This design was run with modified .lib files in place of the original ASAP7 PDK's. Gate delays, capacitances and power were changed (see the excerpt below), so these are not the results of the original ASAP7. The PDK's .lef, .gds and wire RC files are unchanged.

**src/rtl/trim_burst_gen.sv**
```systemverilog
// trim_burst_gen -- trim burst sequencer feeding a BMC encoder.
//
// A START latches PATTERN and sends NUM_BURSTS bursts. Each burst is the
// latched byte repeated BYTES_PER_BURST times, LSB first. Bit timing comes
// from a phase accumulator, and bursts are separated by GAP_CYCLES idle
// cycles. After the last burst the block passes through VCONN and then
// SETTLE, which lasts FIN_CYCLES cycles. FIN pulses on the final SETTLE
// cycle.
//
// Optional feature, macro TRIM_VCONN_HS_EN:
//   defined   - VCONN waits for two consecutive low samples of VCONN_AND.
//   undefined - VCONN lasts one cycle and VCONN_AND is ignored.
//
// Ports:
//   CLK        in   clock (10 MHz nominal)
//   RSTB       in   asynchronous active-low reset
//   START      in   starts/restarts a sequence (level or pulse)
//   ABORT      in   synchronous abort to IDLE, wins over START
//   PATTERN    in   [7:0] byte pattern, latched when START is seen
//   VCONN_AND  in   VCONN status from analog
//   VCONN_OUT  out  combinational copy of START
//   BIT_OUT    out  registered serial bit, 0 outside SEND
//   BVLD       out  one-cycle strobe on the first cycle of every bit
//   BEN        out  high while a burst is being sent
//   BURST_IDX  out  [3:0] current burst, 1-based, 0 in IDLE
//   BUSY       out  high in every state except IDLE
//   FIN        out  one-cycle pulse at the end of a sequence
//   DBG_STATE  out  [2:0] current FSM state, for observation
//
// BVLD/BIT_OUT form a strobe interface with no back-pressure. The consumer
// must take the bit on the BVLD cycle, and BIT_OUT holds until the next
// BVLD.
module trim_burst_gen #(
   parameter int BYTES_PER_BURST = 8,
   parameter int NUM_BURSTS      = 5,
   parameter int RATE_INC        = 3,
   parameter int RATE_MOD        = 100,
   parameter int GAP_CYCLES      = 300,
   parameter int FIN_CYCLES      = 20000
) (
   input  logic       CLK,
   input  logic       RSTB,
   input  logic       START,
   input  logic       ABORT,
   input  logic [7:0] PATTERN,
   input  logic       VCONN_AND,
   output logic       VCONN_OUT,
   output logic       BIT_OUT,
   output logic       BVLD,
   output logic       BEN,
   output logic [3:0] BURST_IDX,
   output logic       BUSY,
   output logic       FIN,
   output logic [2:0] DBG_STATE
);

   typedef enum logic [2:0] {
      IDLE   = 3'd0,
      LOAD   = 3'd1,
      SEND   = 3'd2,
      GAP    = 3'd3,
      VCONN  = 3'd4,
      SETTLE = 3'd5
   } state_t;

   localparam int BITS  = 8 * BYTES_PER_BURST;
   localparam int BIT_W = $clog2(BITS);
   // Holds acc + RATE_INC, which peaks at RATE_MOD + RATE_INC - 1.
   localparam int ACC_W = $clog2(RATE_MOD + RATE_INC);
   localparam int GAP_W = $clog2(GAP_CYCLES + 1);
   localparam int FIN_W = $clog2(FIN_CYCLES + 1);

   localparam logic [BIT_W-1:0] BIT_LAST = BIT_W'(BITS - 1);
   localparam logic [ACC_W-1:0] ACC_INC  = ACC_W'(RATE_INC);
   localparam logic [ACC_W-1:0] ACC_MOD  = ACC_W'(RATE_MOD);
   localparam logic [GAP_W-1:0] GAP_LAST = GAP_W'(GAP_CYCLES - 1);
   localparam logic [FIN_W-1:0] FIN_LAST = FIN_W'(FIN_CYCLES - 1);
   localparam logic [3:0]       IDX_LAST = 4'(NUM_BURSTS);

   state_t            state_q, state_d;
   logic [ACC_W-1:0]  acc_q, acc_d;
   logic [BIT_W-1:0]  bit_cnt_q, bit_cnt_d;
   logic [GAP_W-1:0]  gap_cnt_q, gap_cnt_d;
   logic [FIN_W-1:0]  fin_cnt_q, fin_cnt_d;
   logic [7:0]        pat_q, pat_d;
   logic [3:0]        idx_q, idx_d;
   logic              bit_out_q, bit_out_d;
   logic              bvld_q, bvld_d;
   logic              ben_q, ben_d;
   logic              busy_q, busy_d;
   logic              fin_q, fin_d;
   logic [ACC_W-1:0]  acc_sum;
   logic [BIT_W-1:0]  bit_nxt;
`ifdef TRIM_VCONN_HS_EN
   logic              vlow_q, vlow_d;   // previous VCONN_AND sample was low
`else
   logic              unused_vconn_and;
   assign unused_vconn_and = VCONN_AND;
`endif

   assign acc_sum = acc_q + ACC_INC;
   assign bit_nxt = bit_cnt_q + BIT_W'(1);

   always_comb begin
      state_d   = state_q;
      acc_d     = acc_q;
      bit_cnt_d = bit_cnt_q;
      gap_cnt_d = gap_cnt_q;
      fin_cnt_d = fin_cnt_q;
      pat_d     = pat_q;
      idx_d     = idx_q;
      bit_out_d = 1'b0;
      bvld_d    = 1'b0;
`ifdef TRIM_VCONN_HS_EN
      vlow_d    = vlow_q;
`endif
      if (ABORT) begin
         state_d   = IDLE;
         acc_d     = '0;
         bit_cnt_d = '0;
         gap_cnt_d = '0;
         fin_cnt_d = '0;
         idx_d     = 4'd0;
      end else if (START) begin
         state_d   = LOAD;
         pat_d     = PATTERN;
         acc_d     = '0;
         bit_cnt_d = '0;
         gap_cnt_d = '0;
         fin_cnt_d = '0;
         idx_d     = 4'd1;
      end else begin
         case (state_q)
            LOAD: begin
               state_d   = SEND;
               acc_d     = '0;
               bit_cnt_d = '0;
               bvld_d    = 1'b1;
               bit_out_d = pat_q[0];
            end
            SEND: begin
               bit_out_d = bit_out_q;
               if (acc_sum >= ACC_MOD) begin
                  // Carry the remainder forward so the bit edges do not
                  // drift across the burst.
                  acc_d = acc_sum - ACC_MOD;
                  if (bit_cnt_q == BIT_LAST) begin
                     bit_out_d = 1'b0;
                     acc_d     = '0;
                     bit_cnt_d = '0;
                     if (idx_q < IDX_LAST) begin
                        state_d   = GAP;
                        gap_cnt_d = '0;
                     end else begin
                        state_d = VCONN;
`ifdef TRIM_VCONN_HS_EN
                        vlow_d  = 1'b0;
`endif
                     end
                  end else begin
                     bit_cnt_d = bit_nxt;
                     bvld_d    = 1'b1;
                     bit_out_d = pat_q[bit_nxt[2:0]];
                  end
               end else begin
                  acc_d = acc_sum;
               end
            end
            GAP: begin
               if (gap_cnt_q == GAP_LAST) begin
                  state_d   = SEND;
                  gap_cnt_d = '0;
                  idx_d     = idx_q + 4'd1;
                  acc_d     = '0;
                  bit_cnt_d = '0;
                  bvld_d    = 1'b1;
                  bit_out_d = pat_q[0];
               end else begin
                  gap_cnt_d = gap_cnt_q + GAP_W'(1);
               end
            end
            VCONN: begin
`ifdef TRIM_VCONN_HS_EN
               if (!VCONN_AND && vlow_q) begin
                  state_d   = SETTLE;
                  fin_cnt_d = '0;
                  vlow_d    = 1'b0;
               end else begin
                  vlow_d = !VCONN_AND;
               end
`else
               state_d   = SETTLE;
               fin_cnt_d = '0;
`endif
            end
            SETTLE: begin
               if (fin_cnt_q == FIN_LAST) begin
                  state_d   = IDLE;
                  fin_cnt_d = '0;
                  idx_d     = 4'd0;
               end else begin
                  fin_cnt_d = fin_cnt_q + FIN_W'(1);
               end
            end
            default: ;
         endcase
      end
      // Outputs are registered, so they are derived from the next state.
      ben_d  = (state_d == SEND);
      busy_d = (state_d != IDLE);
      fin_d  = (state_d == SETTLE) && (fin_cnt_d == FIN_LAST);
   end

   always_ff @(posedge CLK or negedge RSTB) begin
      if (!RSTB) begin
         state_q   <= IDLE;
         acc_q     <= '0;
         bit_cnt_q <= '0;
         gap_cnt_q <= '0;
         fin_cnt_q <= '0;
         pat_q     <= 8'd0;
         idx_q     <= 4'd0;
         bit_out_q <= 1'b0;
         bvld_q    <= 1'b0;
         ben_q     <= 1'b0;
         busy_q    <= 1'b0;
         fin_q     <= 1'b0;
`ifdef TRIM_VCONN_HS_EN
         vlow_q    <= 1'b0;
`endif
      end else begin
         state_q   <= state_d;
         acc_q     <= acc_d;
         bit_cnt_q <= bit_cnt_d;
         gap_cnt_q <= gap_cnt_d;
         fin_cnt_q <= fin_cnt_d;
         pat_q     <= pat_d;
         idx_q     <= idx_d;
         bit_out_q <= bit_out_d;
         bvld_q    <= bvld_d;
         ben_q     <= ben_d;
         busy_q    <= busy_d;
         fin_q     <= fin_d;
`ifdef TRIM_VCONN_HS_EN
         vlow_q    <= vlow_d;
`endif
      end
   end

   assign VCONN_OUT = START;
   assign BIT_OUT   = bit_out_q;
   assign BVLD      = bvld_q;
   assign BEN       = ben_q;
   assign BURST_IDX = idx_q;
   assign BUSY      = busy_q;
   assign FIN       = fin_q;
   assign DBG_STATE = state_q;

endmodule
```
**config.mk**
```make
export PLATFORM = asap7
export DESIGN_NAME = trim_burst_gen
export DESIGN_NICKNAME = d
export VERILOG_FILES = /design/src/rtl/trim_burst_gen.sv
export SDC_FILE = /design/constraint.sdc
export NUM_CORES = 1
export LEC_CHECK = 0
export BC_NLDM_LIB_FILES = /design/modified/asap7sc7p5t_AO_RVT_FF_nldm_211120.lib /design/modified/asap7sc7p5t_INVBUF_RVT_FF_nldm_220122.lib /design/modified/asap7sc7p5t_OA_RVT_FF_nldm_211120.lib /design/modified/asap7sc7p5t_SIMPLE_RVT_FF_nldm_211120.lib /design/modified/asap7sc7p5t_SEQ_RVT_FF_nldm_220123.lib
export BUFFER_PORTS_ARGS = -buffer_cell BUFx2_ASAP7_75t_R
export CAP_MARGIN = 10
export CORE_ASPECT_RATIO = 1.25
export CORE_MARGIN = 1
export CORE_UTILIZATION = 35
export CORNER = BC
export DETAILED_ROUTE_END_ITERATION = 16
export PLACE_DENSITY = 0.63
export SYNTH_ARGS = -nofsm -noshare
export SYNTH_HDL_FRONTEND = slang
export SYNTH_SLANG_ARGS = --single-unit
```
**constraint.sdc**
```tcl
# times in ps, capacitances in fF
create_clock -name CLK -period 270 [get_ports CLK]
set_clock_uncertainty 5 [all_clocks]
set_input_delay 54 -clock CLK [delete_from_list [all_inputs] [get_ports CLK]]
set_output_delay 54 -clock CLK [all_outputs]
set_load 1 [all_outputs]
```
**asap7_excerpts/config.mk**
```make
# From asap7/config.mk (excerpt)
# The design's config.mk overrides what is set with ?=.
export DONT_USE_CELLS          = *x1p*_ASAP7* *xp*_ASAP7*
export DONT_USE_CELLS          += SDF* ICG*
export MIN_ROUTING_LAYER       ?= M2
export MIN_CLK_ROUTING_LAYER   ?= M4
export MAX_ROUTING_LAYER       ?= M7
```
**asap7_excerpts/tech.lef**
```lef
# From asap7/lef/asap7_tech_1x_201209.lef (excerpt)
LAYER M1
  TYPE ROUTING ;
  DIRECTION VERTICAL ;
  PITCH 0.036 ;
  WIDTH 0.018 ;
END M1
LAYER M2
  TYPE ROUTING ;
  DIRECTION HORIZONTAL ;
  WIDTH 0.018 ;
  PITCH 0.045 0.036 ;
END M2
LAYER M3
  TYPE ROUTING ;
  DIRECTION VERTICAL ;
  PITCH 0.036 ;
  WIDTH 0.018 ;
END M3
LAYER M4
  TYPE ROUTING ;
  DIRECTION HORIZONTAL ;
  PITCH 0.048 ;
  WIDTH 0.024 ;
END M4
LAYER M5
  TYPE ROUTING ;
  DIRECTION VERTICAL ;
  PITCH 0.048 ;
  WIDTH 0.024 ;
END M5
LAYER M6
  TYPE ROUTING ;
  DIRECTION HORIZONTAL ;
  PITCH 0.064 ;
  WIDTH 0.032 ;
END M6
LAYER M7
  TYPE ROUTING ;
  DIRECTION VERTICAL ;
  PITCH 0.064 ;
  WIDTH 0.032 ;
  TYPE ROUTING ;
  DIRECTION VERTICAL ;
END M7
# From asap7/lef/asap7sc7p5t_28_R_1x_220121a.lef (excerpt)
SITE asap7sc7p5t
  CLASS CORE ;
  SIZE 0.054 BY 0.270 ;
END asap7sc7p5t
```
**asap7_excerpts/setRC.tcl**
```tcl
# From asap7/setRC.tcl (excerpt)
# kohm/um and fF/um, for estimates until the routed wires are extracted.
set_layer_rc -layer M2 -resistance 4.62311E-02 -capacitance 1.84542E-01
set_layer_rc -layer M3 -resistance 3.63251E-02 -capacitance 1.53955E-01
set_layer_rc -layer M4 -resistance 2.03083E-02 -capacitance 1.89434E-01
set_layer_rc -layer M5 -resistance 1.93005E-02 -capacitance 1.71593E-01
set_layer_rc -layer M6 -resistance 1.18619E-02 -capacitance 1.76146E-01
set_layer_rc -layer M7 -resistance 1.25311E-02 -capacitance 1.47030E-01
set_wire_rc -signal -resistance 3.23151E-02 -capacitance 1.73323E-01
set_wire_rc -clock -resistance 5.13971E-02 -capacitance 1.44549E-01
```
**asap7_excerpts/modified/cells.lib**
```liberty
/* modified .lib: these are not the original PDK's values */
/* Excerpt of the modified library that the flow read. It holds, for a selection of cell families,
   the type with the most total area after synthesis (run 1). It also covers part of the worst setup
   path after layout (run 1). Delay tables are given for some arcs of that path, cut to the rows and
   columns near its slews and loads. The other tables are samples, cut to their first index points.
   Units and nominal conditions, the same in each file, are given once. Everything else is left out.
   */
/* /design/modified/asap7sc7p5t_AO_RVT_FF_nldm_211120.lib (modified) */
library (asap7sc7p5t_AO_RVT_FF_nldm_211120) {
  delay_model : table_lookup;
  capacitive_load_unit (1,ff);
  leakage_power_unit : "1pW";
  time_unit : "1ps";
  voltage_unit : "1V";
  input_threshold_pct_fall : 50;
  input_threshold_pct_rise : 50;
  nom_voltage : 0.77;
  output_threshold_pct_fall : 50;
  output_threshold_pct_rise : 50;
  slew_lower_threshold_pct_fall : 10;
  slew_lower_threshold_pct_rise : 10;
  slew_upper_threshold_pct_fall : 90;
  slew_upper_threshold_pct_rise : 90;
  lu_table_template (delay_template_7x7_x1) {
    variable_1 : input_net_transition;
    variable_2 : total_output_net_capacitance;
  }
  power_lut_template (power_template_7x7_x1) {
    variable_1 : input_transition_time;
    variable_2 : total_output_net_capacitance;
  }
  cell (AO21x1_ASAP7_75t_R) {
    area : 0.08748;
    leakage_power () {
      value : 45.9285;
    }
    pin (Y) {
      direction : output;
      function : "(A1 * A2) + (B)";
      internal_power () {
        related_pin : "B";
        when : "(!A1 * !A2)";
        rise_power (power_template_7x7_x1) {
          index_1 ("5, 10, 20");
          index_2 ("0.72, 1.44, 2.88");
          values ( \
            "0.124563, 0.130423, 0.135505", \
            "0.118582, 0.123404, 0.128664", \
            "0.11508, 0.119451, 0.125006" \
          );
        }
      }
    }
    pin (A1) {
      direction : input;
      capacitance : 0.607608;
    }
    pin (A2) {
      direction : input;
      capacitance : 0.62149;
    }
    pin (B) {
      direction : input;
      capacitance : 0.621774;
    }
  }
  cell (AOI211x1_ASAP7_75t_R) {
    area : 0.17496;
    pin (Y) {
      direction : output;
      function : "(!A1 * !B * !C) + (!A2 * !B * !C)";
      timing () {
        related_pin : "A2";
        timing_sense : negative_unate;
        timing_type : combinational;
        cell_fall (delay_template_7x7_x1) {
          index_1 ("10, 20, 40");
          index_2 ("0.72, 1.44, 2.88");
          values ( \
            "16.0028, 19.882, 27.1236", \
            "19.7764, 23.5464, 30.9447", \
            "25.285, 30.13, 38.4984" \
          );
        }
      }
    }
    pin (A1) {
      direction : input;
      capacitance : 0.897455;
    }
    pin (A2) {
      direction : input;
      capacitance : 0.97706;
    }
    pin (B) {
      direction : input;
      capacitance : 0.955572;
    }
    pin (C) {
      direction : input;
      capacitance : 1.03849;
    }
  }
}
/* /design/modified/asap7sc7p5t_INVBUF_RVT_FF_nldm_220122.lib (modified) */
library (asap7sc7p5t_INVBUF_RVT_FF_nldm_211120) {
  lu_table_template (delay_template_7x7_x1) {
    variable_1 : input_net_transition;
    variable_2 : total_output_net_capacitance;
  }
  cell (BUFx2_ASAP7_75t_R) {
    area : 0.0729;
    leakage_power () {
      value : 62.6246;
    }
    pin (Y) {
      direction : output;
      function : "A";
    }
    pin (A) {
      direction : input;
      capacitance : 0.55396;
    }
  }
  cell (BUFx3_ASAP7_75t_R) {
    area : 0.08748;
    pin (Y) {
      direction : output;
      function : "A";
      timing () {
        related_pin : "A";
        timing_sense : positive_unate;
        timing_type : combinational;
        cell_fall (delay_template_7x7_x1) {
          index_1 ("20, 40");
          index_2 ("5.76, 11.52");
          values ( \
            "14.2013, 17.4256", \
            "17.4392, 20.7269" \
          );
        }
      }
    }
    pin (A) {
      direction : input;
      capacitance : 0.665772;
    }
  }
  cell (INVx1_ASAP7_75t_R) {
    area : 0.04374;
    leakage_power () {
      value : 19.8959;
    }
    pin (Y) {
      direction : output;
      function : "!A";
      timing () {
        related_pin : "A";
        timing_sense : negative_unate;
        timing_type : combinational;
        cell_rise (delay_template_7x7_x1) {
          index_1 ("5, 10, 20");
          index_2 ("0.72, 1.44");
          values ( \
            "4.01549, 5.54232", \
            "5.15819, 6.84248", \
            "6.77535, 9.01259" \
          );
        }
      }
    }
    pin (A) {
      direction : input;
      capacitance : 1.01874;
    }
  }
}
/* /design/modified/asap7sc7p5t_OA_RVT_FF_nldm_211120.lib (modified) */
library (asap7sc7p5t_OA_RVT_FF_nldm_211120) {
  lu_table_template (delay_template_7x7_x1) {
    variable_1 : input_net_transition;
    variable_2 : total_output_net_capacitance;
  }
  cell (OA21x2_ASAP7_75t_R) {
    area : 0.10206;
    leakage_power () {
      value : 99.4501;
    }
    pin (Y) {
      direction : output;
      function : "(A1 * B) + (A2 * B)";
      timing () {
        related_pin : "A1";
        timing_sense : positive_unate;
        timing_type : combinational;
        cell_rise (delay_template_7x7_x1) {
          index_1 ("5, 10");
          index_2 ("1.44, 2.88");
          values ( \
            "15.1489, 17.6", \
            "16.5644, 19.0161" \
          );
        }
      }
    }
    pin (A1) {
      direction : input;
      capacitance : 0.772946;
    }
    pin (A2) {
      direction : input;
      capacitance : 0.810612;
    }
    pin (B) {
      direction : input;
      capacitance : 0.795401;
    }
  }
}
/* /design/modified/asap7sc7p5t_SIMPLE_RVT_FF_nldm_211120.lib (modified) */
library (asap7sc7p5t_SIMPLE_RVT_FF_nldm_250407) {
  lu_table_template (delay_template_7x7) {
    variable_1 : input_net_transition;
    variable_2 : total_output_net_capacitance;
  }
  power_lut_template (power_template_7x7) {
    variable_1 : input_transition_time;
    variable_2 : total_output_net_capacitance;
  }
  cell (AND2x2_ASAP7_75t_R) {
    area : 0.08748;
    cell_leakage_power : 75.8533;
    leakage_power () {
      value : 75.8533;
    }
    pin (Y) {
      direction : output;
      function : "(A * B)";
      timing () {
        related_pin : "B";
        timing_sense : positive_unate;
        timing_type : combinational;
        cell_rise (delay_template_7x7) {
          index_1 ("5, 10");
          index_2 ("1.44, 2.88");
          values ( \
            "12.8063, 15.0163", \
            "14.0865, 16.287" \
          );
        }
      }
      internal_power () {
        related_pin : "B";
        rise_power (power_template_7x7) {
          index_1 ("5, 10, 20");
          index_2 ("1.44, 2.88, 5.76");
          values ( \
            "0.571699, 0.59079, 0.609166", \
            "0.563055, 0.579742, 0.599977", \
            "0.552175, 0.562497, 0.584171" \
          );
        }
      }
    }
    pin (A) {
      direction : input;
      capacitance : 0.72953;
    }
    pin (B) {
      direction : input;
      capacitance : 0.744344;
    }
  }
  cell (NAND2x1_ASAP7_75t_R) {
    area : 0.08748;
    cell_leakage_power : 48.9253;
    leakage_power () {
      value : 48.9253;
    }
    pin (Y) {
      direction : output;
      function : "(!A) + (!B)";
      timing () {
        related_pin : "A";
        timing_sense : negative_unate;
        timing_type : combinational;
        cell_rise (delay_template_7x7) {
          index_1 ("5, 10, 20");
          index_2 ("0.72, 1.44");
          values ( \
            "6.9019, 8.68391", \
            "8.36064, 10.1533", \
            "10.9419, 13.0749" \
          );
        }
      }
    }
    pin (A) {
      direction : input;
      capacitance : 1.39188;
    }
    pin (B) {
      direction : input;
      capacitance : 1.39391;
    }
  }
  cell (NOR2x1_ASAP7_75t_R) {
    area : 0.08748;
    cell_leakage_power : 44.9554;
    leakage_power () {
      value : 44.9554;
    }
    pin (Y) {
      direction : output;
      function : "(!A * !B)";
    }
    pin (A) {
      direction : input;
      capacitance : 1.13302;
    }
    pin (B) {
      direction : input;
      capacitance : 1.14836;
    }
  }
  cell (NOR2x2_ASAP7_75t_R) {
    area : 0.1458;
    pin (Y) {
      direction : output;
      function : "(!A * !B)";
      timing () {
        related_pin : "B";
        timing_sense : negative_unate;
        timing_type : combinational;
        cell_fall (delay_template_7x7) {
          index_1 ("40, 80");
          index_2 ("5.76, 11.52");
          values ( \
            "16.3076, 23.2661", \
            "21.0786, 30.26" \
          );
        }
      }
    }
    pin (A) {
      direction : input;
      capacitance : 2.19264;
    }
    pin (B) {
      direction : input;
      capacitance : 2.31564;
    }
  }
  cell (OR3x1_ASAP7_75t_R) {
    area : 0.08748;
    cell_leakage_power : 49.5086;
    leakage_power () {
      value : 49.5086;
    }
    pin (Y) {
      direction : output;
      function : "(A) + (B) + (C)";
      timing () {
        related_pin : "B";
        timing_sense : positive_unate;
        timing_type : combinational;
        cell_fall (delay_template_7x7) {
          index_1 ("5, 10, 20");
          index_2 ("1.44, 2.88");
          values ( \
            "18.5142, 22.1337", \
            "19.4077, 23.0228", \
            "21.2759, 24.8988" \
          );
        }
      }
    }
    pin (A) {
      direction : input;
      capacitance : 0.810582;
    }
    pin (B) {
      direction : input;
      capacitance : 0.760352;
    }
    pin (C) {
      direction : input;
      capacitance : 0.801372;
    }
  }
  cell (TIEHIx1_ASAP7_75t_R) {
    area : 0.04374;
    cell_leakage_power : 0.441071;
    leakage_power () {
      value : 0.441071;
    }
    pin (H) {
      direction : output;
      function : "1";
    }
  }
  cell (XOR2x2_ASAP7_75t_R) {
    area : 0.16038;
    cell_leakage_power : 94.632;
    leakage_power () {
      value : 94.632;
    }
    pin (Y) {
      direction : output;
      function : "(A * !B) + (!A * B)";
      timing () {
        related_pin : "B";
        timing_sense : non_unate;
        timing_type : combinational;
        cell_rise (delay_template_7x7) {
          index_1 ("10, 20, 40");
          index_2 ("1.44, 2.88, 5.76");
          values ( \
            "24.1225, 26.6169, 30.8626", \
            "26.9347, 29.4269, 33.6747", \
            "31.142, 33.6232, 37.8655" \
          );
        }
      }
    }
    pin (A) {
      direction : input;
      capacitance : 1.0257;
    }
    pin (B) {
      direction : input;
      capacitance : 1.11419;
    }
  }
}
/* /design/modified/asap7sc7p5t_SEQ_RVT_FF_nldm_220123.lib (modified) */
library (asap7sc7p5t_SEQ_RVT_FF_nldm_220123) {
  lu_table_template (delay_template_7x7) {
    variable_1 : input_net_transition;
    variable_2 : total_output_net_capacitance;
  }
  power_lut_template (passive_power_template_7x1) {
    variable_1 : input_transition_time;
  }
  cell (DFFASRHQNx1_ASAP7_75t_R) {
    area : 0.37908;
    leakage_power () {
      value : 91.5221;
    }
    pin (QN) {
      direction : output;
      function : "IQN";
      timing () {
        related_pin : "CLK";
        timing_sense : non_unate;
        timing_type : rising_edge;
        cell_rise (delay_template_7x7) {
          index_1 ("10, 20, 40");
          index_2 ("0.72, 1.44, 2.88");
          values ( \
            "44.997, 49.1412, 55.9651", \
            "48.1652, 52.3098, 59.1331", \
            "52.7755, 56.904, 63.7292" \
          );
        }
      }
    }
    pin (CLK) {
      direction : input;
      capacitance : 0.669192;
      internal_power () {
        when : "(!D * !RESETN * !SETN * !QN)";
        rise_power (passive_power_template_7x1) {
          index_1 ("5, 10, 20");
          values ( \
            "0.22077, 0.217576, 0.214482" \
          );
        }
      }
    }
    pin (D) {
      direction : input;
      capacitance : 0.829161;
    }
    pin (RESETN) {
      direction : input;
      capacitance : 1.06787;
    }
    pin (SETN) {
      direction : input;
      capacitance : 1.54873;
    }
    ff (IQN,IQNN) {
      clear : "!SETN";
      clocked_on : "CLK";
      next_state : "!D";
      preset : "!RESETN";
    }
  }
}
```
(results with the modified .lib)
# [After elaboration in Yosys (flattened, before gate mapping)]
# Index checks and enable logic that the tools add are counted.
[classes] shift=0 eq_ne=16 n_reduce_logical=10 add_sub_neg=6 n_mux=50 n_bitwise=1 order_cmp=3 div=0 multipliers=0
[ops] op="$mux W9" count=6
[ops] op="$mux W15" count=3
[ops] op="$mux W7" count=5
[ops] op="$eq A15 B15 Y1 const B" count=2
[ops] op="$mux W6" count=5
[ops] op="$pmux W15 S2" count=1
[ops] op="$mux W3" count=7
[ops] op="$pmux W7 S3" count=1
[ops] op="$ne A4 B4 Y1 const B" count=5
[ops] op="$pmux W6 S3" count=1
[ops] op="$pmux W9 S2" count=1
[ops] op="$mux W4" count=4
[ops] op="$add A15 B1 Y15 const B" count=1
[ops] op="$pmux W3 S5" count=1
[ops] op="$mux W1" count=11
[ops] op="$add A9 B1 Y9 const B" count=1
[ops] op="$eq A3 B2 Y1 const B" count=3
[ops] op="$eq A3 B3 Y1 const B" count=3
[ops] op="$eq A9 B9 Y1 const B" count=1
[ops] op="$pmux W4 S2" count=1
[ops] op="$reduce_bool A4 Y1" count=2
[ops] op="$add A7 B2 Y7 const B" count=1
[ops] op="$ge A7 B7 Y1 const B" count=1
[ops] op="$sub A7 B7 Y7 const B" count=1
[ops] op="other kinds (15)" count=18
[word_totals] n_memories=0 wordCells=98 latch_bits=0 mem_bits_rw=0 rom_bits=0 ff_bits=57

# [Logic depth before layout (Yosys ltp)]
# Gate-level depths: netlist (run 1).
[depth] word_depth=9 mapped_depth=9

# [Least setup slack after synthesis (run 1)]
# No wires, ideal clock.
[synth_timing] path_type="register to register" from="register acc_q[1]" to="register gap_cnt_q[6]" required_time_ps=248.0 period_less_slack_ps=310.3 stages_incl_launch_ff=9 slack_ps=-40.3 setup_ps=17.0 path_buffers=1 t_arrival_ps=288.3 path_cell_list="DFFASRHQNx1 > AOI211x1 > AOI211x1 > NOR2x2 > AO221x1 > BUFx3 > OR5x1 > XOR2x2 > AND2x4"
[synth_via] elab_chain_len=4
[synth_lines] item="start: declaration" line="81" source="logic [ACC_W-1:0] acc_q, acc_d;"
[synth_lines] item="start signal: assignment" line="217" source="acc_q <= '0;"
[synth_lines] item="start signal: assignment" line="233" source="acc_q <= acc_d;"
[synth_lines] item="$add A7 B2 Y7" line="101" source="assign acc_sum = acc_q + ACC_INC;"
[synth_lines] item="$ge A7 B7 Y1" line="143" source="if (acc_sum >= ACC_MOD) begin"
[synth_lines] item="$ne A4 B4 Y1 (no source line)"
[synth_lines] item="$reduce_and A4 Y1 (no source line)"
[synth_lines] item="end signal: assignment" line="235" source="gap_cnt_q <= gap_cnt_d;"
[synth_lines] item="end: declaration" line="83" source="logic [GAP_W-1:0] gap_cnt_q, gap_cnt_d;"
# Every way passes these cells.
# A chain may end at the register's enable or synchronous reset.

# [Worst setup path after layout (run 1)]
[layout_timing] from="register acc_q[0]" to="register gap_cnt_q[4]"
# The elaborated chain is that of the path after synthesis.

# [Cells and area after synthesis (run 1), for the excerpt's cell types]
[synth_cells_by_type] cell="DFFASRHQNx1" count=57 area_um2=21.608
[synth_cells_by_type] cell="AO21x1" count=38 area_um2=3.324
[synth_cells_by_type] cell="AND2x2" count=27 area_um2=2.362
[synth_cells_by_type] cell="NOR2x1" count=26 area_um2=2.274
[synth_cells_by_type] cell="OA21x2" count=20 area_um2=2.041
[synth_cells_by_type] cell="INVx1" count=43 area_um2=1.881
[synth_cells_by_type] cell="OR3x1" count=21 area_um2=1.837
[synth_cells_by_type] cell="BUFx2" count=19 area_um2=1.385
[synth_cells_by_type] cell="XOR2x2" count=8 area_um2=1.283
[synth_cells_by_type] cell="NAND2x1" count=13 area_um2=1.137
[synth_cells_by_type] cell="AOI211x1" count=4 area_um2=0.700
[synth_cells_by_type] cell="NOR2x2" count=1 area_um2=0.146
[synth_cells_by_type] cell="BUFx3" count=1 area_um2=0.087
[synth_cells_by_type] cell="TIEHIx1" count=1 area_um2=0.044
[synth_cells_by_type] cell="types not in the excerpt (19)" count=104 area_um2=11.533
[synth_cells_by_type] cell="total" count=383 area_um2=51.642

# [Slew, load and delay along the final worst setup path (run 1)]
# Extracted parasitics: loads include the wires, and delays are computed at the effective capacitance, not at the whole load.
[layout_launch] path_type="register to register" launch_clock_arrival_ps=30.7
[layout_path_arcs] cell="DFFASRHQNx1" pins="CLK -> QN" edge_in_out="rise -> rise" input_wire_delay_ps=0.0 in_slew_ps=12.4 load_cap_fF=1.75 arc_delay_ps=51.3 out_arrival_ps=82.0
[layout_path_arcs] cell="AOI211x1" pins="A2 -> Y" edge_in_out="rise -> fall" input_wire_delay_ps=0.1 in_slew_ps=23.9 load_cap_fF=2.08 arc_delay_ps=28.1 out_arrival_ps=110.2
[layout_path_arcs] cell="AOI211x1" pins="A1 -> Y" edge_in_out="fall -> rise" input_wire_delay_ps=0.2 in_slew_ps=37.3 load_cap_fF=3.23 arc_delay_ps=30.5 out_arrival_ps=141.0
[layout_path_arcs] cell="NOR2x2" pins="B -> Y" edge_in_out="rise -> fall" input_wire_delay_ps=0.3 in_slew_ps=45.8 load_cap_fF=7.03 arc_delay_ps=18.3 out_arrival_ps=159.6
[layout_path_arcs] cell="AO221x1" pins="C -> Y" edge_in_out="fall -> fall" input_wire_delay_ps=0.3 in_slew_ps=23.6 load_cap_fF=2.13 arc_delay_ps=36.6 out_arrival_ps=196.5
[layout_path_arcs] cell="BUFx3" pins="A -> Y" edge_in_out="fall -> fall" input_wire_delay_ps=0.4 in_slew_ps=20.1 load_cap_fF=6.10 arc_delay_ps=14.0 out_arrival_ps=210.9
[layout_path_arcs] cell="OR3x1" pins="B -> Y" edge_in_out="fall -> fall" input_wire_delay_ps=0.5 in_slew_ps=9.8 load_cap_fF=2.82 arc_delay_ps=22.8 out_arrival_ps=234.2
[layout_path_arcs] cell="XOR2x2" pins="B -> Y" edge_in_out="fall -> rise" input_wire_delay_ps=0.2 in_slew_ps=16.8 load_cap_fF=0.84 arc_delay_ps=25.0 out_arrival_ps=259.3
[layout_path_arcs] cell="AND2x2" pins="B -> Y" edge_in_out="rise -> rise" input_wire_delay_ps=0.1 in_slew_ps=6.8 load_cap_fF=0.89 arc_delay_ps=12.4 out_arrival_ps=271.8
[layout_path_end] t_arrival_ps=271.8 required_time_ps=279.7 slack_ps=7.8

(results with the modified .lib)
==> impl_results.md, run 1 <==
* Outcome: finished, final reports clean
* Buffers from clock root to sink, at most at 2
* RSZ-0062 raised after global routing: false
* Critical-path maximum fanout at 9
* Final #Nets at 506
* Clock Sinks at 57
* Number of buffers added by the clock tree synthesis step at 9
* Antenna-violating nets left at 0
* Routability-driven placement congestion ratio at 0.5379
* Max stage delay on crit path at 51 ps
* Signal arrival time at the worst endpoint at 272 ps
* LEAKAGE at 23.33 nW
* End point of the most critical hold path: pat_q[4]$_DFFE_PN0P_
* Antenna fix cells at 0
* Post-CTS Hold Fix Bufs at 0
* Fin util at 0.4321
* Register-to-register setup slack at 8 ps
* Period minus WS final at 262.2 ps
* Post-synthesis cell count at 383
* VDD IR-drop max at 4.054 mV
* Fmax at 3.814 GHz
* Via count of the first global-routing pass at 3,650
* Ratio of routed vias to standard cells at 6.289
* Width of the die at 12.86 um
* Overall fraction of global-route tracks in use at 0.06475
* Post-synth cell types at 33
* Worst setup slack after placement at 10.51 ps
* CTS tree: done
* Later-pin clock latency in the skew report at 31 ps
* Ordered list of cells on the worst path: AOI211x1 -> AOI211x1 -> NOR2x2 -> AO221x1 -> BUFx3 -> OR3x1 -> XOR2x2 -> AND2x2
* Final hold viol count at 0
* Global-route wire length before repair at 1676 um
* Beginning of the worst register-to-register path: acc_q[0]$_DFFE_PN0P_
* Clock input transition at the sequential cells of the worst setup and hold paths at 12 ps
* Routed wire length at 1034 um
* Count of standard-cell rows at 50
* Count of buffers added by post-CTS timing repair for setup at 0
* Starting density of the core at 0.3542
* Leading area contributor after synthesis: DFFASRHQNx1_ASAP7_75t_R
* End of the worst register-to-register path: gap_cnt_q[4]$_DFFE_PN0P_
* Global route total overflow at 0
* Cell at the root of the clock tree: BUFx4_ASAP7_75t_R
* Largest cells by area after synthesis: DFFASRHQNx1_ASAP7_75t_R, AO21x1_ASAP7_75t_R, AND2x2_ASAP7_75t_R, NOR2x1_ASAP7_75t_R, OA21x2_ASAP7_75t_R
* Count of placed standard cells in the final layout, fillers left out at 598
* Kind of end point of the critical path: register
* Synth Register Bits at 57
* Tot Pwr at 668.1 uW
* Number of iterations in the first detailed-routing pass at 3
* DR WL/cell at 1.729 um
* Reg2reg path depth at 8
* Share of the synthesized area in the top cell type at 0.4184
* Number of cells traversed by the worst hold path at 2
* Largest net degree at the start of global routing at 58
* Master of the slowest instance on the critical path: DFFASRHQNx1_ASAP7_75t_R
* Count of yosys warnings during synthesis at 1
* Vias at 3,761
* P&R area growth vs syn at 21.99%
* Startpoint of the worst setup timing path: acc_q[0]$_DFFE_PN0P_
* Part of the cycle the worst path needs at 0.9710
* Drt drc at 0
* Class of the most critical setup path: reg2reg
* Relative max-transition margin at 0.4479
* HPWL after detailed placement at 794.5 um
* DIE AREA at 200.4 sq um
* Path category of the worst min-delay check: in2reg
* Most numerous cell on the critical path: AOI211x1_ASAP7_75t_R
* Launch point of the worst hold path: PATTERN[4]
* Post_cts resized at 0
* Core area at 145.8 sq um
* CP Launch Type: register
* Reported max-cap violation count at 0
* PD cells at 10,600 mW/mm^2
* Buffering stage count on the worst path with inverters included at 1
* Count of endpoints failing setup in the final report at 0
* Number of max-slew violations in the final report at 0
* Fraction of layout instances using a drive strength above 1 at 0.3233
* Smallest setup slack after layout at 7.827 ps
* Required @ worst endpoint at 280 ps
* Gate family responsible for the most delay along the worst path: compound AO/OA/AOI/OAI gates
* Number of port buffers at 24
* Height of the chip at 15.58 um
* Sequential area share after synthesis at 0.4184
* Placed insts at 582
* Total Negative Setup Slacks at 0 ps
* Synthesized area per cell at 0.1348 sq um
* Cell area after synthesis at 51.64 sq um
* I/O pins at 26
* Actual transition at the worst max-transition pin at 176.7 ps
* Violation count after the first detailed-route iteration at 90
* H-tree depth at 3
[cells in the final DEF (no fill, tap or decap), drive strengths merged]
cell type and n:
AO222 1, AO32 4, OAI21 14, XNOR2 6, OA211 2, AOI21 11, BUF 77, OA21 20
INV 46, AND3 23, AO22 2, DFFASRHQN 57, AO221 4, AND4 5, AOI211 4, AND2 28
AOI22 1, OA22 1, AO21 38, OR2 12, XOR2 8, NOR2 27, NAND2 13, OR5 3
AND5 6, OR3 21, TIEHI 57, OR4 7
[layout make-up]
| class | count | area [sq um] |
|---|---|---|
| Inverter | 43 | 1.881 |
| Fill cell | 766 | 82.80 |
| Clock inverter | 3 | 0.2041 |
| Tap cell | 100 | 2.916 |
| Sequential cell | 57 | 21.61 |
| Clock buffer | 13 | 2.143 |
| Tie cell | 57 | 2.493 |
| Multi-Input combinational cell | 261 | 26.51 |
| Timing Repair Buffer | 64 | 5.249 |
[power by group]
| part | total (mW) | internal [mW] | switching, mW |
|---|---|---|---|
| clock | 0.406 | 0.255 | 0.152 |
| sequential | 0.145 | 0.136 | 0.00913 |
| combinational | 0.117 | 0.0483 | 0.0683 |
| total | 0.668 | 0.439 | 0.229 |
[worst max path at each step]
stage	slack, ps	endpoint	cells past startpoint
after floorplan	-27	gap_cnt_q[6]$_DFFE_PN0P_	8
after global placement	14	gap_cnt_q[4]$_DFFE_PN0P_	8
after detailed placement	11	gap_cnt_q[4]$_DFFE_PN0P_	8
after CTS	7	gap_cnt_q[4]$_DFFE_PN0P_	8
after global routing	2	gap_cnt_q[4]$_DFFE_PN0P_	8
final	8	gap_cnt_q[4]$_DFFE_PN0P_	8
[worst register-to-register path, stage delays in order, from the launching register on]
cell	delay [ps]
DFFASRHQNx1_ASAP7_75t_R	51
AOI211x1_ASAP7_75t_R	28
AOI211x1_ASAP7_75t_R	31
NOR2x2_ASAP7_75t_R	19
AO221x1_ASAP7_75t_R	37
BUFx3_ASAP7_75t_R	14
OR3x1_ASAP7_75t_R	23
XOR2x2_ASAP7_75t_R	25
AND2x2_ASAP7_75t_R	12
[flip-flops by register name, summed over array words and instances (netlist names), 3 cells and up]
register,cells
bit_cnt_q,6
BURST_IDX,4
DBG_STATE,3
pat_q,8
fin_cnt_q,15
gap_cnt_q,9
acc_q,7
[through the flow]
stage	hold WS, ps	instance area [sq um]
after floorplan	29.22	54.11
after CTS	27.37	63.00
after global routing	26.46	63.00
final	28.23	63.00
after detailed placement	45.85	60.65
after global placement	43.93	60.65
[synthesized netlist by cell type (all sizes together)]
| cell type | number |
|---|---|
| OAI21 | 14 |
| AOI211 | 4 |
| NAND2 | 13 |
| OR3 | 21 |
| AO22 | 2 |
| AND5 | 6 |
| OR4 | 7 |
| XOR2 | 8 |
| NOR2 | 27 |
| DFFASRHQN | 57 |
| BUF | 21 |
| OA22 | 1 |
| AND2 | 28 |
| OA21 | 20 |
| AO21 | 38 |
| AND3 | 23 |
| OR2 | 12 |
| OA211 | 2 |
| XNOR2 | 6 |
| AOI22 | 1 |
| TIEHI | 1 |
| INV | 43 |
| AO222 | 1 |
| OR5 | 3 |
| AND4 | 5 |
| AOI21 | 11 |
| AO32 | 4 |
| AO221 | 4 |
[kinds of logic after synthesis]
| logic type | share of synthesized area |
|---|---|
| other | 0.0008470 |
| AND/OR/NAND/NOR | 0.2566 |
| AO/OA/AOI/OAI | 0.2129 |
| XOR/XNOR | 0.04348 |
| flip-flops | 0.4184 |
| buffers and inverters | 0.06776 |
[per-layer routing]
layer,track usage,wire length [um],share of wire,up-vias
M1,-,-,-,1476
M2,0.1339,382,0.37,2131
M3,0.1407,571,0.55,136
M4,0.01632,60,0.058,18
M5,0.02241,21,0.020,0
M6,0,0,0,0
M7,0,0,0,-
Power figures use the tool's default switching activity.
==> run 2, diff against run 1 <==
--- a/config.mk
+++ b/config.mk
@@ -5,15 +5,18 @@
 export SDC_FILE = /design/constraint.sdc
 export NUM_CORES = 1
 export LEC_CHECK = 0
+export ABC_AREA = 1
 export BC_NLDM_LIB_FILES = /design/modified/asap7sc7p5t_AO_RVT_FF_nldm_211120.lib /design/modified/asap7sc7p5t_INVBUF_RVT_FF_nldm_220122.lib /design/modified/asap7sc7p5t_OA_RVT_FF_nldm_211120.lib /design/modified/asap7sc7p5t_SIMPLE_RVT_FF_nldm_211120.lib /design/modified/asap7sc7p5t_SEQ_RVT_FF_nldm_220123.lib
 export BUFFER_PORTS_ARGS = -buffer_cell BUFx2_ASAP7_75t_R
 export CAP_MARGIN = 10
+export CELL_PAD_IN_SITES_DETAIL_PLACEMENT = 2
+export CELL_PAD_IN_SITES_GLOBAL_PLACEMENT = 2
 export CORE_ASPECT_RATIO = 1.25
 export CORE_MARGIN = 1
 export CORE_UTILIZATION = 35
 export CORNER = BC
 export DETAILED_ROUTE_END_ITERATION = 16
-export PLACE_DENSITY = 0.63
+export PLACE_DENSITY = 0.82
 export SYNTH_ARGS = -nofsm -noshare
 export SYNTH_HDL_FRONTEND = slang
 export SYNTH_SLANG_ARGS = --single-unit
(results with the modified .lib)
==> impl_results.md, run 2 <==
* Share of the synthesized area in the top cell type at 0.3751
* Number of iterations in the first detailed-routing pass at 4
* Critical-path maximum fanout at 9
* CTS tree: done
* Ratio of routed vias to standard cells at 5.851
* Cell area after synthesis at 57.61 sq um
* H-tree depth at 3
* Overall fraction of global-route tracks in use at 0.06835
* Wire length on M4 at 39 um
* RSZ-0062 raised after global routing: false
* Synthesized-area fraction occupied by ao, oa, aoi and oai cells at 0.1498
* Sequential area share after synthesis at 0.3751
* Antenna-violating nets left at 0
* Tot Pwr at 624.6 uW
* Adder-Cell Fraction of Synth Area at 0
* DIE AREA at 220.2 sq um
* Total Negative Setup Slacks at 0 ps
* Main combinational cell family by area after synthesis: simple AND/OR/NAND/NOR gates
* Gate family responsible for the most delay along the worst path: simple AND/OR/NAND/NOR gates
* VDD IR-drop max at 3.116 mV
* Violation count after the first detailed-route iteration at 104
* P&R area growth vs syn at 16.27%
* Post-synthesis cell count at 427
* Drt drc at 0
* Top post-synthesis cells by count: NAND2x1_ASAP7_75t_R, NOR2x1_ASAP7_75t_R, INVx1_ASAP7_75t_R, DFFASRHQNx1_ASAP7_75t_R, OAI21x1_ASAP7_75t_R
* Relative max-transition margin at 0.5953
* Switching component of the power at 224.6 uW
* Largest net degree at the start of global routing at 40
* Via count of the first global-routing pass at 3,873
* Count of buffers added by post-CTS timing repair for setup at 0
* Reg2reg path depth at 11
* Final #Nets at 533
* Actual transition at the worst max-transition pin at 129.5 ps
* Core area at 160.7 sq um
* Routability-driven placement congestion ratio at 0.5139
* Kind of end point of the critical path: register
* Leading cell type by number of instances after synthesis: NAND2x1_ASAP7_75t_R
* Antenna fix cells at 0
* Period minus WS final at 249.2 ps
* M3 WL post-DR at 637 um
* Routed wire length at 1138 um
* Number of logic stages on the critical path including buffering at 11
* Count of endpoints failing setup in the final report at 0
* HPWL after detailed placement at 900.4 um
* Post-synth cell types at 41
* Buffers from clock root to sink, at most at 2
* Outcome: finished, final reports clean
* LEAKAGE at 23.33 nW
* Largest registers: fin_cnt_q (15), gap_cnt_q (9), pat_q (8)
* Post-CTS Hold Fix Bufs at 0
* Vias at 3,680
* Number of port buffers at 24
* Reported max-cap violation count at 0
* Portion of total power attributed to the clock network at 0.633
* Ordered list of cells on the worst path: BUFx3 -> NAND2x2 -> NAND2x2 -> NOR2x2 -> XOR2x1 -> NOR2x2 -> AND2x4 -> NOR2x2 -> NOR2x2 -> OA21x2 -> OAI21x1
* Cell at the root of the clock tree: BUFx4_ASAP7_75t_R
* Class of the most critical setup path: reg2reg
* Later-pin clock latency in the skew report at 31 ps
* Fin util at 0.4167
* CP Launch Type: register
* Part of the cycle the worst path needs at 0.9228
* Commonest non-fill, non-tap cell in the layout: NAND2x1_ASAP7_75t_R
* Synth Register Bits at 57
* DR WL/cell at 1.809 um
* Synth Flop Type: DFFASRHQNx1_ASAP7_75t_R
* I/O pins at 26
* Internal Pwr Total at 400.0 uW
* Buffering stage count on the worst path with inverters included at 1
* Count of yosys warnings during synthesis at 1
* Width of the die at 13.47 um
* Starting density of the core at 0.3584
* Commonest non-fill, non-tap cells in the layout: NAND2x1_ASAP7_75t_R, NOR2x1_ASAP7_75t_R, INVx1_ASAP7_75t_R
* Register bank with the most flops: fin_cnt_q
* Required @ worst endpoint at 280 ps
* Post_cts resized at 0
* Flip-flop count of the largest register after layout at 15
* Global-route wire length before repair at 1896 um
* Synthesized area per cell at 0.1349 sq um
* Post-synthesis simple-gate area fraction at 0.3270
* Largest cells by area after synthesis: DFFASRHQNx1_ASAP7_75t_R, NAND2x1_ASAP7_75t_R, NOR2x1_ASAP7_75t_R, OAI21x1_ASAP7_75t_R, XOR2x2_ASAP7_75t_R
* Fraction of layout instances using a drive strength above 1 at 0.2552
* Filler instances at 1,015
* M2 wire length at 419 um
* PD cells at 9326 mW/mm^2
* Master of the slowest instance on the critical path: DFFASRHQNx1_ASAP7_75t_R
* Number of buffers added by the clock tree synthesis step at 9
* Count of standard-cell rows at 52
* Signal arrival time at the worst endpoint at 259 ps
* Height of the chip at 16.34 um
* Logic gate share of total power at 0.144
* Path category of the worst min-delay check: in2async
* Fraction of registers with async set or reset after synthesis at 1.000
* Final hold viol count at 0
* Number of max-slew violations in the final report at 0
* Leading area contributor after synthesis: DFFASRHQNx1_ASAP7_75t_R
* Most numerous cell on the critical path: NOR2x2_ASAP7_75t_R
* Max stage delay on crit path at 46 ps
* Clock input transition at the sequential cells of the worst setup and hold paths at 13 ps
* Fmax at 4.014 GHz
* Reg power frac at 0.223
* Clock Sinks at 57
* Xor/xnor share of the synthesized area at 0.06479
* Switching Share at 0.3596
* Global route total overflow at 0
[run 2: final cells by class]
type / count / area [sq um] / area share
inverter: 64 / 3.003 / 0.04484
tap: 104 / 3.033 / 0.04528
multi-input combinational: 288 / 31.20 / 0.4658
clock inverter: 3 / 0.2041 / 0.003047
timing repair buffer: 43 / 3.412 / 0.05094
clock buffer: 13 / 2.027 / 0.03026
tie: 57 / 2.493 / 0.03722
sequential: 57 / 21.61 / 0.3226
[run 2: per-layer routing]
layer	part of all wire	track usage
M2	0.37	0.1316
M3	0.56	0.1568
M4	0.034	0.01607
M7	0	0
M5	0.036	0.02560
M6	0	0
[run 2: path summary, 6_finish.rpt]
path / startpoint / endpoint / slack, ps
setup / recovery: acc_q[0]$_DFFE_PN0P_ / gap_cnt_q[5]$_DFFE_PN0P_ / 21
hold / removal: RSTB / gap_cnt_q[3]$_DFFE_PN0P_ / 23
setup reg to reg: acc_q[0]$_DFFE_PN0P_ / gap_cnt_q[5]$_DFFE_PN0P_ / 21
hold reg to reg: gap_cnt_q[5]$_DFFE_PN0P_ / gap_cnt_q[5]$_DFFE_PN0P_ / 42
max in group asynchronous: RSTB / pat_q[4]$_DFFE_PN0P_ / 180
min in group CLK: ABORT / DBG_STATE[0]$_DFF_PN0_ / 23
[run 2: logic make-up (layout without fill, tap and decap cells)]
family,Yosys count,count (layout)
other cells,1,57
buf+inv,81,123
compound gates,75,75
simple gates,190,190
xor+xnor,23,23
flops,57,57
[run 2: through the flow]
stage          setup WS (ps)  std cells  cell area [sq um]  hold slack (ps)
4_1_cts                21.70        629              66.98            22.09
3_5_place_dp           23.98        613              64.75            42.17
2_1_floorplan          24.41        483              60.06            29.22
3_3_place_gp           28.66        613              64.75            41.06
5_1_grt                11.64        629              66.98            22.13
6_report               20.85        629              66.98            23.39
[run 2: power by group through the flow]
| stage | Sequential, mW | Clock, mW | Combinational, mW |
|---|---|---|---|
| 2_1_floorplan | 0.141 | 0 | 0.0700 |
| 6_report | 0.139 | 0.396 | 0.0897 |
| 4_1_cts | 0.139 | 0.400 | 0.0904 |
| 3_5_place_dp | 0.142 | 0 | 0.0901 |
| 3_3_place_gp | 0.142 | 0 | 0.0890 |
| 5_1_grt | 0.140 | 0.411 | 0.0947 |
==> run 3, diff against run 2 <==
--- a/config.mk
+++ b/config.mk
@@ -7,7 +7,7 @@
 export LEC_CHECK = 0
 export ABC_AREA = 1
 export BC_NLDM_LIB_FILES = /design/modified/asap7sc7p5t_AO_RVT_FF_nldm_211120.lib /design/modified/asap7sc7p5t_INVBUF_RVT_FF_nldm_220122.lib /design/modified/asap7sc7p5t_OA_RVT_FF_nldm_211120.lib /design/modified/asap7sc7p5t_SIMPLE_RVT_FF_nldm_211120.lib /design/modified/asap7sc7p5t_SEQ_RVT_FF_nldm_220123.lib
-export BUFFER_PORTS_ARGS = -buffer_cell BUFx2_ASAP7_75t_R
+export BUFFER_PORTS_ARGS = -buffer_cell BUFx4_ASAP7_75t_R
 export CAP_MARGIN = 10
 export CELL_PAD_IN_SITES_DETAIL_PLACEMENT = 2
 export CELL_PAD_IN_SITES_GLOBAL_PLACEMENT = 2
(results with the modified .lib)
==> impl_results.md, run 3 (same netlist as run 2, synthesis figures left out) <==
* Clock input transition at the sequential cells of the worst setup and hold paths at 12 ps
* P&R area growth vs syn at 17.03%
* VDD IR-drop max at 2.855 mV
* Global-route wire length before repair at 1881 um
* Fmax at 4.024 GHz
* Reg2reg path depth at 11
* Overall fraction of global-route tracks in use at 0.06743
* H-tree depth at 3
* Worst setup slack after placement at 24.93 ps
* RSZ-0062 raised after global routing: false
* Required @ worst endpoint at 279 ps
* Cell at the root of the clock tree: BUFx4_ASAP7_75t_R
* Signal arrival time at the worst endpoint at 257 ps
* Critical-path maximum fanout at 9
* Max stage delay on crit path at 46 ps
* Smallest setup slack after layout at 21.52 ps
* Count of standard-cell rows at 52
* CTS tree: done
* Register-to-register setup slack at 22 ps
* Part of the cycle the worst path needs at 0.9203
* Ratio of routed vias to standard cells at 5.900
* Count of buffers added by post-CTS timing repair for setup at 0
* Filler instances at 1,010
* Largest registers: fin_cnt_q (15), gap_cnt_q (9), pat_q (8)
* Antenna-violating nets left at 0
* Commonest non-fill, non-tap cells in the layout: NAND2x1_ASAP7_75t_R, NOR2x1_ASAP7_75t_R, INVx1_ASAP7_75t_R
* Gate family responsible for the most delay along the worst path: simple AND/OR/NAND/NOR gates
* Starting density of the core at 0.3584
* Flip-flop count of the largest register after layout at 15
* CP Launch Type: register
* Register bank with the most flops: fin_cnt_q
* Core area at 160.7 sq um
* Outcome: finished, final reports clean
* Most numerous cell on the critical path: NOR2x2_ASAP7_75t_R
* Post-CTS Hold Fix Bufs at 0
* HPWL after detailed placement at 876.6 um
* Routed wire length at 1121 um
* PD cells at 8945 mW/mm^2
* Reported max-cap violation count at 0
* M2 wire length at 405 um
* Master of the slowest instance on the critical path: DFFASRHQNx1_ASAP7_75t_R
* Actual transition at the worst max-transition pin at 139.8 ps
* Routability-driven placement congestion ratio at 0.5147
* Later-pin clock latency in the skew report at 31 ps
* Wire length on M4 at 48 um
* Final hold viol count at 0
* I/O pins at 26
* Hold slack final at 10.45 ps
* Clock Sinks at 57
* Number of buffers added by the clock tree synthesis step at 9
* Violation count after the first detailed-route iteration at 122
* DR WL/cell at 1.788 um
* Number of iterations in the first detailed-routing pass at 4
* Drt drc at 0
* Class of the most critical setup path: reg2reg
* Via count of the first global-routing pass at 3,893
* Number of port buffers at 24
* Ordered list of cells on the worst path: BUFx3 -> NAND2x2 -> NAND2x2 -> NOR2x2 -> XOR2x1 -> NOR2x2 -> AND2x4 -> NOR2x2 -> NOR2x2 -> OA21x2 -> OAI21x1
* Global route total overflow at 0
* LEAKAGE at 23.72 nW
* Width of the die at 13.47 um
* End of the worst register-to-register path: gap_cnt_q[8]$_DFFE_PN0P_
* Relative max-transition margin at 0.5633
* Count of endpoints failing setup in the final report at 0
* Path category of the worst min-delay check: in2async
* DIE AREA at 220.2 sq um
* Fraction of layout instances using a drive strength above 1 at 0.2524
* Beginning of the worst register-to-register path: acc_q[0]$_DFFE_PN0P_
* Total Negative Setup Slacks at 0 ps
* Final #Nets at 532
* Vias at 3,699
* Kind of end point of the critical path: register
* Number of max-slew violations in the final report at 0
* Period minus WS final at 248.5 ps
* Commonest non-fill, non-tap cell in the layout: NAND2x1_ASAP7_75t_R
* Height of the chip at 16.34 um
* M3 WL post-DR at 632 um
* Largest net degree at the start of global routing at 58
* Buffers from clock root to sink, at most at 2
* Antenna fix cells at 0
* Post_cts resized at 0
* Buffering stage count on the worst path with inverters included at 1
[run 3: where the power goes]
part	internal [mW]	switching, mW
Combinational	0.0334	0.0603
Sequential	0.132	0.00702
Clock	0.224	0.146
Total	0.390	0.213
[run 3: how the worst max path moves through the flow]
stage | start | to | cells past startpoint
3_5_place_dp | acc_q[0]$_DFFE_PN0P_ | gap_cnt_q[8]$_DFFE_PN0P_ | 11
6_report | acc_q[0]$_DFFE_PN0P_ | gap_cnt_q[8]$_DFFE_PN0P_ | 11
3_3_place_gp | acc_q[0]$_DFFE_PN0P_ | gap_cnt_q[8]$_DFFE_PN0P_ | 11
5_1_grt | acc_q[0]$_DFFE_PN0P_ | gap_cnt_q[8]$_DFFE_PN0P_ | 11
2_1_floorplan | acc_q[0]$_DFFE_PN0P_ | bit_cnt_q[0]$_DFFE_PN0P_ | 11
4_1_cts | acc_q[0]$_DFFE_PN0P_ | gap_cnt_q[8]$_DFFE_PN0P_ | 11
[run 3: per-stage QoR]
stage,area [sq um],utilization,std cells,power (mW)
floorplan,60.06,-,483,0.2114
global placement,65.36,0.4067,612,0.2351
detailed placement,65.36,0.4067,612,0.2362
CTS,67.42,0.4194,627,0.6087
global route,67.42,0.4194,627,0.6247
finish,67.42,0.4194,627,0.6030
[run 3: layer usage]
layer  vias to the layer above  GRT usage  share of wire
M3                          89     0.1551           0.56
M2                        2122     0.1307           0.36
M5                           0    0.02297          0.030
M6                           0          0              0
M1                        1456          -              -
M4                          32    0.01661          0.043
M7                           -          0              0
[run 3: layout make-up]
| type | instances | area (sq um) | area share |
|---|---|---|---|
| Timing Repair Buffer | 42 | 4.024 | 0.05969 |
| Clock buffer | 13 | 1.939 | 0.02876 |
| Inverter | 64 | 3.003 | 0.04455 |
| Clock inverter | 2 | 0.1166 | 0.001730 |
| Tap cell | 104 | 3.033 | 0.04498 |
| Sequential cell | 57 | 21.61 | 0.3205 |
| Tie cell | 57 | 2.493 | 0.03698 |
| Multi-Input combinational cell | 288 | 31.20 | 0.4628 |
